[src/rtl/uart_pkg.sv]
// Shared definitions for the UART transmit scheduler: the FSM state encoding,
// the default bit period and the idle line level.
package uart_pkg;

    // Serializer states. PARITY is reached only when UART_TX_PARITY_EN is defined.
    typedef enum logic [2:0] {
        ST_IDLE   = 3'd0,
        ST_START  = 3'd1,
        ST_DATA   = 3'd2,
        ST_PARITY = 3'd3,
        ST_STOP   = 3'd4
    } uart_state_t;

    // Default number of sample_tick pulses per bit (16x oversampling).
    localparam int UART_TICKS_PER_BIT = 16;

    // Level of the tx line when no frame is in flight (mark).
    localparam logic UART_LINE_IDLE = 1'b1;

endpackage

[src/rtl/rr_arbiter.sv]
// Combinational round-robin pick. The search starts at last_grant+1 and wraps
// modulo NUM_REQ, so the most recently served requester has lowest priority.
module rr_arbiter #(
    parameter int NUM_REQ = 4,
    parameter int IDX_W   = $clog2(NUM_REQ)
) (
    input  logic [NUM_REQ-1:0] req,
    input  logic [IDX_W-1:0]   last_grant,
    output logic [NUM_REQ-1:0] grant,
    output logic [IDX_W-1:0]   grant_idx
);

    localparam int SUM_W = IDX_W + 1;

    // w_cand[k] is the requester index examined at search position k.
    logic [IDX_W-1:0] w_cand [NUM_REQ];
    logic             w_found;

    genvar gi;
    generate
        for (gi = 0; gi < NUM_REQ; gi++) begin : g_cand
            logic [SUM_W-1:0] w_sum;
            assign w_sum = {1'b0, last_grant} + SUM_W'(gi + 1);
            // One conditional subtract is enough: the sum never reaches 2*NUM_REQ.
            assign w_cand[gi] = (w_sum >= SUM_W'(NUM_REQ)) ?
                                IDX_W'(w_sum - SUM_W'(NUM_REQ)) : w_sum[IDX_W-1:0];
        end
    endgenerate

    // Take the first asserted request in search order.
    always_comb begin
        grant     = '0;
        grant_idx = '0;
        w_found   = 1'b0;
        for (int k = 0; k < NUM_REQ; k++) begin
            if (!w_found && req[w_cand[k]]) begin
                w_found           = 1'b1;
                grant_idx         = w_cand[k];
                grant[w_cand[k]]  = 1'b1;
            end
        end
    end

endmodule

[src/rtl/uart_tx_scheduler.sv]
// Round-robin scheduler sharing one UART tx line among NUM_REQ byte sources.
// Frames are start / DATA_W data bits (LSB first) / stop; bit timing comes from
// sample_tick. Define UART_TX_PARITY_EN to insert an even-parity bit before stop.
module uart_tx_scheduler
    import uart_pkg::*;
#(
    parameter int NUM_REQ       = 4,
    parameter int DATA_W        = 8,
    parameter int TICKS_PER_BIT = UART_TICKS_PER_BIT
) (
    input  logic                       clk,
    input  logic                       reset,
    input  logic                       sample_tick,
    input  logic [NUM_REQ-1:0]         req_valid,
    input  logic [NUM_REQ*DATA_W-1:0]  req_data,
    output logic [NUM_REQ-1:0]         req_ready,
    output logic                       tx,
    output logic                       busy,
    output logic [$clog2(NUM_REQ)-1:0] grant_id
);

    localparam int IDX_W  = $clog2(NUM_REQ);
    localparam int TICK_W = (TICKS_PER_BIT > 1) ? $clog2(TICKS_PER_BIT) : 1;
    localparam int BIT_W  = (DATA_W > 1) ? $clog2(DATA_W) : 1;
    localparam logic [TICK_W-1:0] TICK_LAST = TICK_W'(TICKS_PER_BIT - 1);
    localparam logic [BIT_W-1:0]  BIT_LAST  = BIT_W'(DATA_W - 1);

    uart_state_t         r_state, w_state_next;
    logic [TICK_W-1:0]   r_tick_cnt, w_tick_next;
    logic [BIT_W-1:0]    r_bit_cnt, w_bit_next;
    logic [DATA_W-1:0]   r_shift, w_shift_next;
    logic                r_tx, w_tx_next;
    logic                r_busy, w_busy_next;
    logic [IDX_W-1:0]    r_grant_id, w_grant_id_next;
    logic [IDX_W-1:0]    r_last_grant, w_last_grant_next;
`ifdef UART_TX_PARITY_EN
    logic                r_parity, w_parity_next;
`endif

    logic [DATA_W-1:0]   w_req_bytes [NUM_REQ];
    logic [DATA_W-1:0]   w_grant_byte;
    logic [NUM_REQ-1:0]  w_arb_grant;
    logic [IDX_W-1:0]    w_arb_idx;
    logic                w_bit_done;

    genvar gi;
    generate
        for (gi = 0; gi < NUM_REQ; gi++) begin : g_unpack
            assign w_req_bytes[gi] = req_data[gi*DATA_W +: DATA_W];
        end
    endgenerate

    rr_arbiter #(
        .NUM_REQ (NUM_REQ),
        .IDX_W   (IDX_W)
    ) u_arb (
        .req        (req_valid),
        .last_grant (r_last_grant),
        .grant      (w_arb_grant),
        .grant_idx  (w_arb_idx)
    );

    assign w_grant_byte = w_req_bytes[w_arb_idx];
    assign w_bit_done   = sample_tick && (r_tick_cnt == TICK_LAST);

    // Handshake is offered only while idle and never while reset is held,
    // so no byte can be accepted that the reset would then discard.
    assign req_ready = (r_state == ST_IDLE && !reset) ? w_arb_grant : '0;
    assign tx        = r_tx;
    assign busy      = r_busy;
    assign grant_id  = r_grant_id;

    // Next-state, counter and line-level logic for the serializer.
    always_comb begin
        w_state_next      = r_state;
        w_tick_next       = r_tick_cnt;
        w_bit_next        = r_bit_cnt;
        w_shift_next      = r_shift;
        w_grant_id_next   = r_grant_id;
        w_last_grant_next = r_last_grant;
        w_tx_next         = UART_LINE_IDLE;
`ifdef UART_TX_PARITY_EN
        w_parity_next     = r_parity;
`endif
        case (r_state)
            ST_IDLE: begin
                // A tick arriving in the grant cycle is deliberately dropped.
                w_tick_next = '0;
                w_bit_next  = '0;
                if (|req_valid) begin
                    w_state_next      = ST_START;
                    w_shift_next      = w_grant_byte;
                    w_grant_id_next   = w_arb_idx;
                    w_last_grant_next = w_arb_idx;
`ifdef UART_TX_PARITY_EN
                    w_parity_next     = ^w_grant_byte;
`endif
                end
            end
            default: begin
                // All in-frame states share the same bit timer.
                if (sample_tick) begin
                    w_tick_next = w_bit_done ? '0 : r_tick_cnt + 1'b1;
                end
                if (w_bit_done) begin
                    case (r_state)
                        ST_START: w_state_next = ST_DATA;
                        ST_DATA: begin
                            if (r_bit_cnt == BIT_LAST) begin
                                w_bit_next = '0;
`ifdef UART_TX_PARITY_EN
                                w_state_next = ST_PARITY;
`else
                                w_state_next = ST_STOP;
`endif
                            end else begin
                                w_bit_next   = r_bit_cnt + 1'b1;
                                w_shift_next = r_shift >> 1;
                            end
                        end
`ifdef UART_TX_PARITY_EN
                        ST_PARITY: w_state_next = ST_STOP;
`endif
                        default: w_state_next = ST_IDLE;
                    endcase
                end
            end
        endcase

        // tx is registered: drive the level belonging to the state being entered.
        case (w_state_next)
            ST_START:  w_tx_next = 1'b0;
            ST_DATA:   w_tx_next = w_shift_next[0];
`ifdef UART_TX_PARITY_EN
            ST_PARITY: w_tx_next = w_parity_next;
`endif
            default:   w_tx_next = UART_LINE_IDLE;
        endcase

        w_busy_next = (w_state_next != ST_IDLE);
    end

    // FSM state register.
    always_ff @(posedge clk) begin
        if (reset) begin
            r_state <= ST_IDLE;
        end else begin
            r_state <= w_state_next;
        end
    end

    // Counters, held byte, grant bookkeeping and registered outputs.
    always_ff @(posedge clk) begin
        if (reset) begin
            r_tick_cnt   <= '0;
            r_bit_cnt    <= '0;
            r_shift      <= '0;
            r_tx         <= UART_LINE_IDLE;
            r_busy       <= 1'b0;
            r_grant_id   <= '0;
            r_last_grant <= IDX_W'(NUM_REQ - 1);
`ifdef UART_TX_PARITY_EN
            r_parity     <= 1'b0;
`endif
        end else begin
            r_tick_cnt   <= w_tick_next;
            r_bit_cnt    <= w_bit_next;
            r_shift      <= w_shift_next;
            r_tx         <= w_tx_next;
            r_busy       <= w_busy_next;
            r_grant_id   <= w_grant_id_next;
            r_last_grant <= w_last_grant_next;
`ifdef UART_TX_PARITY_EN
            r_parity     <= w_parity_next;
`endif
        end
    end

endmodule

[config.mk]
export PLATFORM = ihp-sg13g2
export DESIGN_NAME = uart_tx_scheduler
export DESIGN_NICKNAME = d
export VERILOG_FILES = /design/src/rtl/uart_pkg.sv /design/src/rtl/rr_arbiter.sv /design/src/rtl/uart_tx_scheduler.sv
export SDC_FILE = /design/constraint.sdc
export NUM_CORES = 1
export LEC_CHECK = 0
export ABC_AREA = 1
export ABC_CLOCK_PERIOD_IN_PS = 3700
export BUFFER_PORTS_ARGS = -buffer_cell sg13g2_buf_4
export CORE_AREA = 22 22 107 110
export CTS_BUF_LIST = sg13g2_buf_4 sg13g2_buf_8
export CTS_CLUSTER_DIAMETER = 30
export CTS_CLUSTER_SIZE = 6
export DETAILED_ROUTE_END_ITERATION = 12
export DIE_AREA = 0 0 129 132
export HOLD_SLACK_MARGIN = 0.15
export PLACE_DENSITY = 0.68
export SETUP_SLACK_MARGIN = 0.1
export SKIP_CTS_REPAIR_TIMING = 1
export SYNTH_ARGS = -nofsm -noshare
export SYNTH_HDL_FRONTEND = slang
export SYNTH_SLANG_ARGS = --single-unit
[constraint.sdc]
create_clock -name clk -period 3.7 [get_ports clk]
set_input_delay 0.185 -clock clk [delete_from_list [all_inputs] [get_ports clk]]
set_output_delay 0.185 -clock clk [all_outputs]
set_load 0.01 [all_outputs]
# After elaboration in Yosys (flattened, before gate mapping)
# Cells that the tools add are included.
[word_totals]
ff_bits = 24
input_bits = 39
output_inout_bits = 8
[op_classes]
n_addsub = 10
n_lt_le_gt_ge = 13
eq_ne = 8
n_mux = 48
n_bitwise = 4
n_reduce_logical = 22
[ops]
columns = ["cell", "count"]
rows = [
  ["8-bit 2-to-1 mux", 7],
  ["4-bit 2-to-1 mux", 6],
  ["8-bit binary-select mux with 2-bit select", 1],
  ["2-bit 2-to-1 mux", 8],
  ["3-bit greater-or-equal comparator, second input constant", 5],
  ["3-bit 2-to-1 mux", 5],
  ["2-bit by 3-bit less-than comparator with 1-bit output, second input constant", 4],
  ["4-bit OR", 3],
  ["1-bit 2-to-1 mux", 11],
  ["1-bit logical AND", 9],
  ["1-bit binary-select mux with 2-bit select", 4],
  ["1-bit demux with 2-bit select", 4],
  ["2-bit by 1-bit greater-or-equal comparator with 1-bit output, second input constant", 4],
  ["2-bit by 1-bit subtractor with 2-bit output, second input constant", 4],
  ["2-bit by 2-bit adder with 3-bit output, second input constant", 2],
  ["3-bit by 1-bit == test with 1-bit output, second input constant", 2],
  ["3-bit by 2-bit == test with 1-bit output, second input constant", 2],
  ["3-bit one-hot mux with 2 select lines", 1],
  ["4-bit by 1-bit adder with 4-bit output, second input constant", 1],
  ["4-bit == test, second input constant", 1],
  ["1-bit zero test", 4],
  ["2-bit AND reduction", 2],
  ["4-bit AND reduction", 1],
  ["2-bit nonzero test", 2],
  ["other kinds (12)", 12],
]

# Depth between registers and ports, before layout
[logic_depth]
depth_word = 22
mapped_depth = 14
ltp_nobuf = 13

# By module
# From an unflattened synthesis, not the netlist that was laid out.
[unflattened]
cells_unflattened = 276
area_unflattened_um2 = 3302.2
[by_module_without_submodules]
columns = ["module", "instances", "cells_per_inst", "area_per_inst_um2", "seq_area_each_um2"]
rows = [
  ["uart_tx_scheduler", 1, 194, 2623.6, 1175.7],
  ["rr_arbiter", 1, 82, 678.6, 0.0],
]

# Worst setup path before layout
# OpenSTA, ideal clock, no wires.
[synth_path]
kind = "reg-to-reg"
start = "register r_last_grant[1]"
end = "register r_shift[5]"
setup_ps = 126
arrival_time_ps = 1207
t_required_ps = 3574
setup_slack_ps = 2367
stages_incl_launch_ff = 15
path_cell_list = "dfrbpq_1 -> buf_8 -> nor2_2 -> nand2_2 -> nand2_2 -> nor2_2 -> nand3_1 -> nand2_2 -> nand2_2 -> inv_4 -> buf_8 -> nand2_2 -> nand3_1 -> nand3_1 -> a21oi_1"
[synth_via]
elab_chain_len = 21
word_cells_on_any_way = 43
[synth_rtl]
columns = ["element", "line", "source"]
rows = [
  ["start: declaration", "uart_tx_scheduler.sv:35", "logic [IDX_W-1:0] r_last_grant, w_last_grant_next;"],
  ["start signal: assignment", "uart_tx_scheduler.sv:161", "r_last_grant <= IDX_W'(NUM_REQ - 1);"],
  ["start signal: assignment", "uart_tx_scheduler.sv:172", "r_last_grant <= w_last_grant_next;"],
  ["2-bit by 1-bit adder with 3-bit output", "rr_arbiter.sv:23", "assign w_sum = {1'b0, last_grant} + SUM_W'(gi + 1);"],
  ["3-bit greater-or-equal comparator / 2-bit by 1-bit subtractor with 2-bit output (equally long branches)", "rr_arbiter.sv:25, rr_arbiter.sv:26", ""],
  ["2-bit 2-to-1 mux", "rr_arbiter.sv:25", "assign w_cand[gi] = (w_sum >= SUM_W'(NUM_REQ)) ?"],
  ["1-bit binary-select mux with 2-bit select", "rr_arbiter.sv:36", "if (!w_found && req[w_cand[k]]) begin"],
  ["1-bit 2-to-1 mux (not written as such)", "rr_arbiter.sv:36", ""],
  ["1-bit 2-to-1 mux", "rr_arbiter.sv:36", ""],
  ["1-bit zero test", "rr_arbiter.sv:36", ""],
  ["1-bit logical AND", "rr_arbiter.sv:36", ""],
  ["(+4 left out)", "n/a", ""],
  ["1-bit zero test", "rr_arbiter.sv:36", ""],
  ["1-bit logical AND", "rr_arbiter.sv:36", ""],
  ["2-bit 2-to-1 mux (*)", "rr_arbiter.sv:36", ""],
  ["2-bit inverter with 3-bit output (not written as such) (*)", "uart_tx_scheduler.sv:63", "assign w_grant_byte = w_req_bytes[w_arb_idx];"],
  ["8-bit binary-select mux with 2-bit select (*)", "uart_tx_scheduler.sv:63", ""],
  ["8-bit 2-to-1 mux (not written as such) (*) (2 in a row)", "uart_tx_scheduler.sv:63", ""],
  ["8-bit 2-to-1 mux (*)", "uart_tx_scheduler.sv:90", "if (|req_valid) begin"],
  ["8-bit 2-to-1 mux (*)", "uart_tx_scheduler.sv:85", "case (r_state)"],
  ["end signal: assignment", "uart_tx_scheduler.sv:168", "r_shift <= w_shift_next;"],
  ["end: declaration", "uart_tx_scheduler.sv:31", "logic [DATA_W-1:0] r_shift, w_shift_next;"],
]
# Mark *: on every way between the ends. The rest lies on a longest branch, timed or not. The select of a mux whose other input is x is not followed.
# A chain may end at the register's enable or synchronous reset.

# Worst setup path in the final report
[layout_path]
start = "register r_last_grant[1]"
end = "register r_shift[7]"
# Same word-level chain as after synthesis.

==> run summary <==
status = completed
Synth Register Bits = 24
max-fanout violation count = 0
share of the synthesized area in the top cell type = 0.375
Initial Util = 0.427
total CTS buffers = 5
Worst-Skew Late Latency = 0.19 ns
Arrival @ worst endpoint = 1.95 ns
n_diodes = 0
Highest Clock Rate = 0.531 GHz
total core area = 7340 sq um
CTS clock-pin slew for the worst setup and hold paths = 0.05 ns
reg2reg path depth = 13
ANT nets after route = 0
hold depth = 3
Detail Placement HPWL = 5630 microns
CTS tree = built
P_int = 0.540 mW
final setup TNS = 0 ns
Vias = 1,802
Register-to-Register Setup Slack = 1.82 ns
fin nets = 368
die height = 132 microns
Clock Power Share = 0.138
most frequent cell after synthesis = nand2_1
wire per inst = 20.7 microns
initial antenna violation count = 0
Worst R2R Start = r_last_grant[1]
H-Tree Level Count = 2
drt first pass iters = 4
Slew HR = 0.850
crit path time final = 1.88 ns
first-pass GRT wire length = 11,000 microns
Worst EP required = 3.77 ns
gr usage total = 0.0583
Slew @ Worst Pin = 0.377 ns
Pwr Density = 189 nW/um^2
Max Cap Violations = 0
grt total ovfl = 0
sequential area share after synthesis = 0.375
clock sinks = 24
Worst setup EP type = register
worst-path fanout max = 8
Tapcells = 0
Hold Crit Start = sample_tick
Gate Count Post-Synth = 251
maximum vdd drop = 1.94 mV
Comb pwr share = 0.332
Vias/cell = 5.51
number of I/O pins = 47
Area Overhead vs Synth = 27.8%
row cnt = 23
Fin. Hold Viols = 0
net switching power figure = 0.217 mW
setup violators final = 0
worst hold path endpoint = r_tick_cnt[0]
PortBufs = 46
leading area contributor after synthesis = dfrbpq_1
Initial DRC Count = 127
Seq pwr share = 0.531
Slew Viols, Final = 0
Clock Root Buffer = buf_4
Mapped Area = 3140 sq um
final wirelength = 6750 microns
Critical R2R Capture = r_shift[7]
Final Power = 0.758 mW
YS warnings = 1
drc violations = 0
Longest Clk Path Bufs = 2
Sw Ratio = 0.287
largest net degree at the start of global routing = 9
Leak Pwr = 224 nW
most area-consuming cells after synthesis = dfrbpq_1 (38%), nand2_1 (10%), nand3_1 (8.7%), nor2_1 (6.7%), a21oi_1 (6.7%)
dominant synthesized flop cell = dfrbpq_1
layout cell share with drive strength beyond 1 = 0.220
Placer Congestion = 0.569
Mean Syn Cell Area = 12.5 sq um
Hold WC Path Type = input pin to register
Die ar. = 17,000 sq um
Commonest cells post-synth = nand2_1 (43), nand3_1 (30), nor2_1 (29)
CP startpoint kind = register
Layout Skew = 0.00301 ns
period utilization = 0.509
die width = 129 microns
Crit Path Class = register to register
Cell variety after synth = 25
RSZ-0062 raised after global routing = false
vias in the first global route = 1,805
-- registers in the layout, summed over array words and instances (netlist names) --
register      flops
r_state           3
r_shift           8
grant_id          2
r_bit_cnt         3
r_tick_cnt        4
busy              1
tx                1
r_last_grant      2
-- worst max-delay path, cell delays in order, from the launching register on --
cell and delay [ns]:
dfrbpq_1 0.22, buf_1 0.17, nor2_1 0.12, nand2_1 0.06
nand2_2 0.07, nor2_2 0.11, nand3_1 0.22, nand2_2 0.09
nand2_2 0.10, buf_1 0.15, buf_1 0.16, o21ai_1 0.13
a22oi_1 0.08, a21oi_1 0.08
-- layout make-up --
cell class / count / area, sq um
clock buffer: 5 / 72.6
fill: 449 / 3340
sequential: 24 / 1180
inverter: 27 / 154
multi-input combinational: 192 / 1700
timing repair buffer: 55 / 733
tie: 24 / 174
-- worst max-delay path by stage --
| stage | from | endpoint | slack [ns] | cells after the start |
|---|---|---|---|---|
| after floorplan | r_last_grant[1] | r_shift[5] | 2.37 | 14 |
| after global placement | r_last_grant[1] | r_shift[7] | 1.91 | 13 |
| after detailed placement | r_last_grant[1] | r_shift[7] | 1.84 | 13 |
| after CTS | r_last_grant[1] | r_shift[7] | 1.82 | 13 |
| after global routing | r_last_grant[1] | r_shift[7] | 1.63 | 13 |
| final | r_last_grant[1] | r_shift[7] | 1.82 | 13 |
-- power groups by stage --
| stage | logic, mW | clock network, mW | registers, mW |
|---|---|---|---|
| global route | 0.285 | 0.116 | 0.404 |
| global placement | 0.250 | 0 | 0.406 |
| CTS | 0.253 | 0.108 | 0.402 |
| floorplan | 0.185 | 0 | 0.404 |
| detailed placement | 0.252 | 0 | 0.407 |
| finish | 0.251 | 0.105 | 0.402 |
-- kinds of logic (layout without fill, tap and decap cells) --
kind of cell	Yosys count	after routing	synth area share
flops	24	24	0.375
mux	1	1	0.00579
buf+inv	34	87	0.0810
simple gates	153	153	0.415
compound gates	38	38	0.121
other cells	1	24	0.00232
-- metal layers --
| metal | track usage | routed length (microns) |
|---|---|---|
| Metal3 | 0.0925 | 3050 |
| Metal2 | 0.146 | 3560 |
| Metal4 | 0 | 140 |
| Metal5 | 0 | 0 |
-- metrics by stage --
step / hold WS, ns / cell area, sq um / cells / utilization / setup slack (ns)
6_report: 0.187 / 4010 / 327 / 0.546 / 1.82
5_1_grt: 0.184 / 4010 / 327 / 0.546 / 1.63
4_1_cts: 0.184 / 4010 / 327 / 0.546 / 1.82
3_5_place_dp: 0.281 / 3940 / 322 / 0.536 / 1.84
3_3_place_gp: 0.281 / 3940 / 322 / 0.536 / 1.91
2_1_floorplan: 0.238 / 3300 / 274 / - / 2.37
-- placed cells by master, fill, tap and decap left out, drive strengths merged --
| cell | n |
|---|---|
| inv | 27 |
| mux2 | 1 |
| nor2 | 36 |
| nand4 | 2 |
| tiehi | 24 |
| nor4 | 1 |
| nand2b | 4 |
| dfrbpq | 24 |
| nor2b | 7 |
| and3 | 1 |
| nor3 | 17 |
| buf | 60 |
| a221oi | 4 |
| nand3 | 30 |
| a22oi | 7 |
| a21oi | 23 |
| nand2 | 55 |
| o21ai | 4 |
Note: power is estimated with default switching activity, not from simulation.
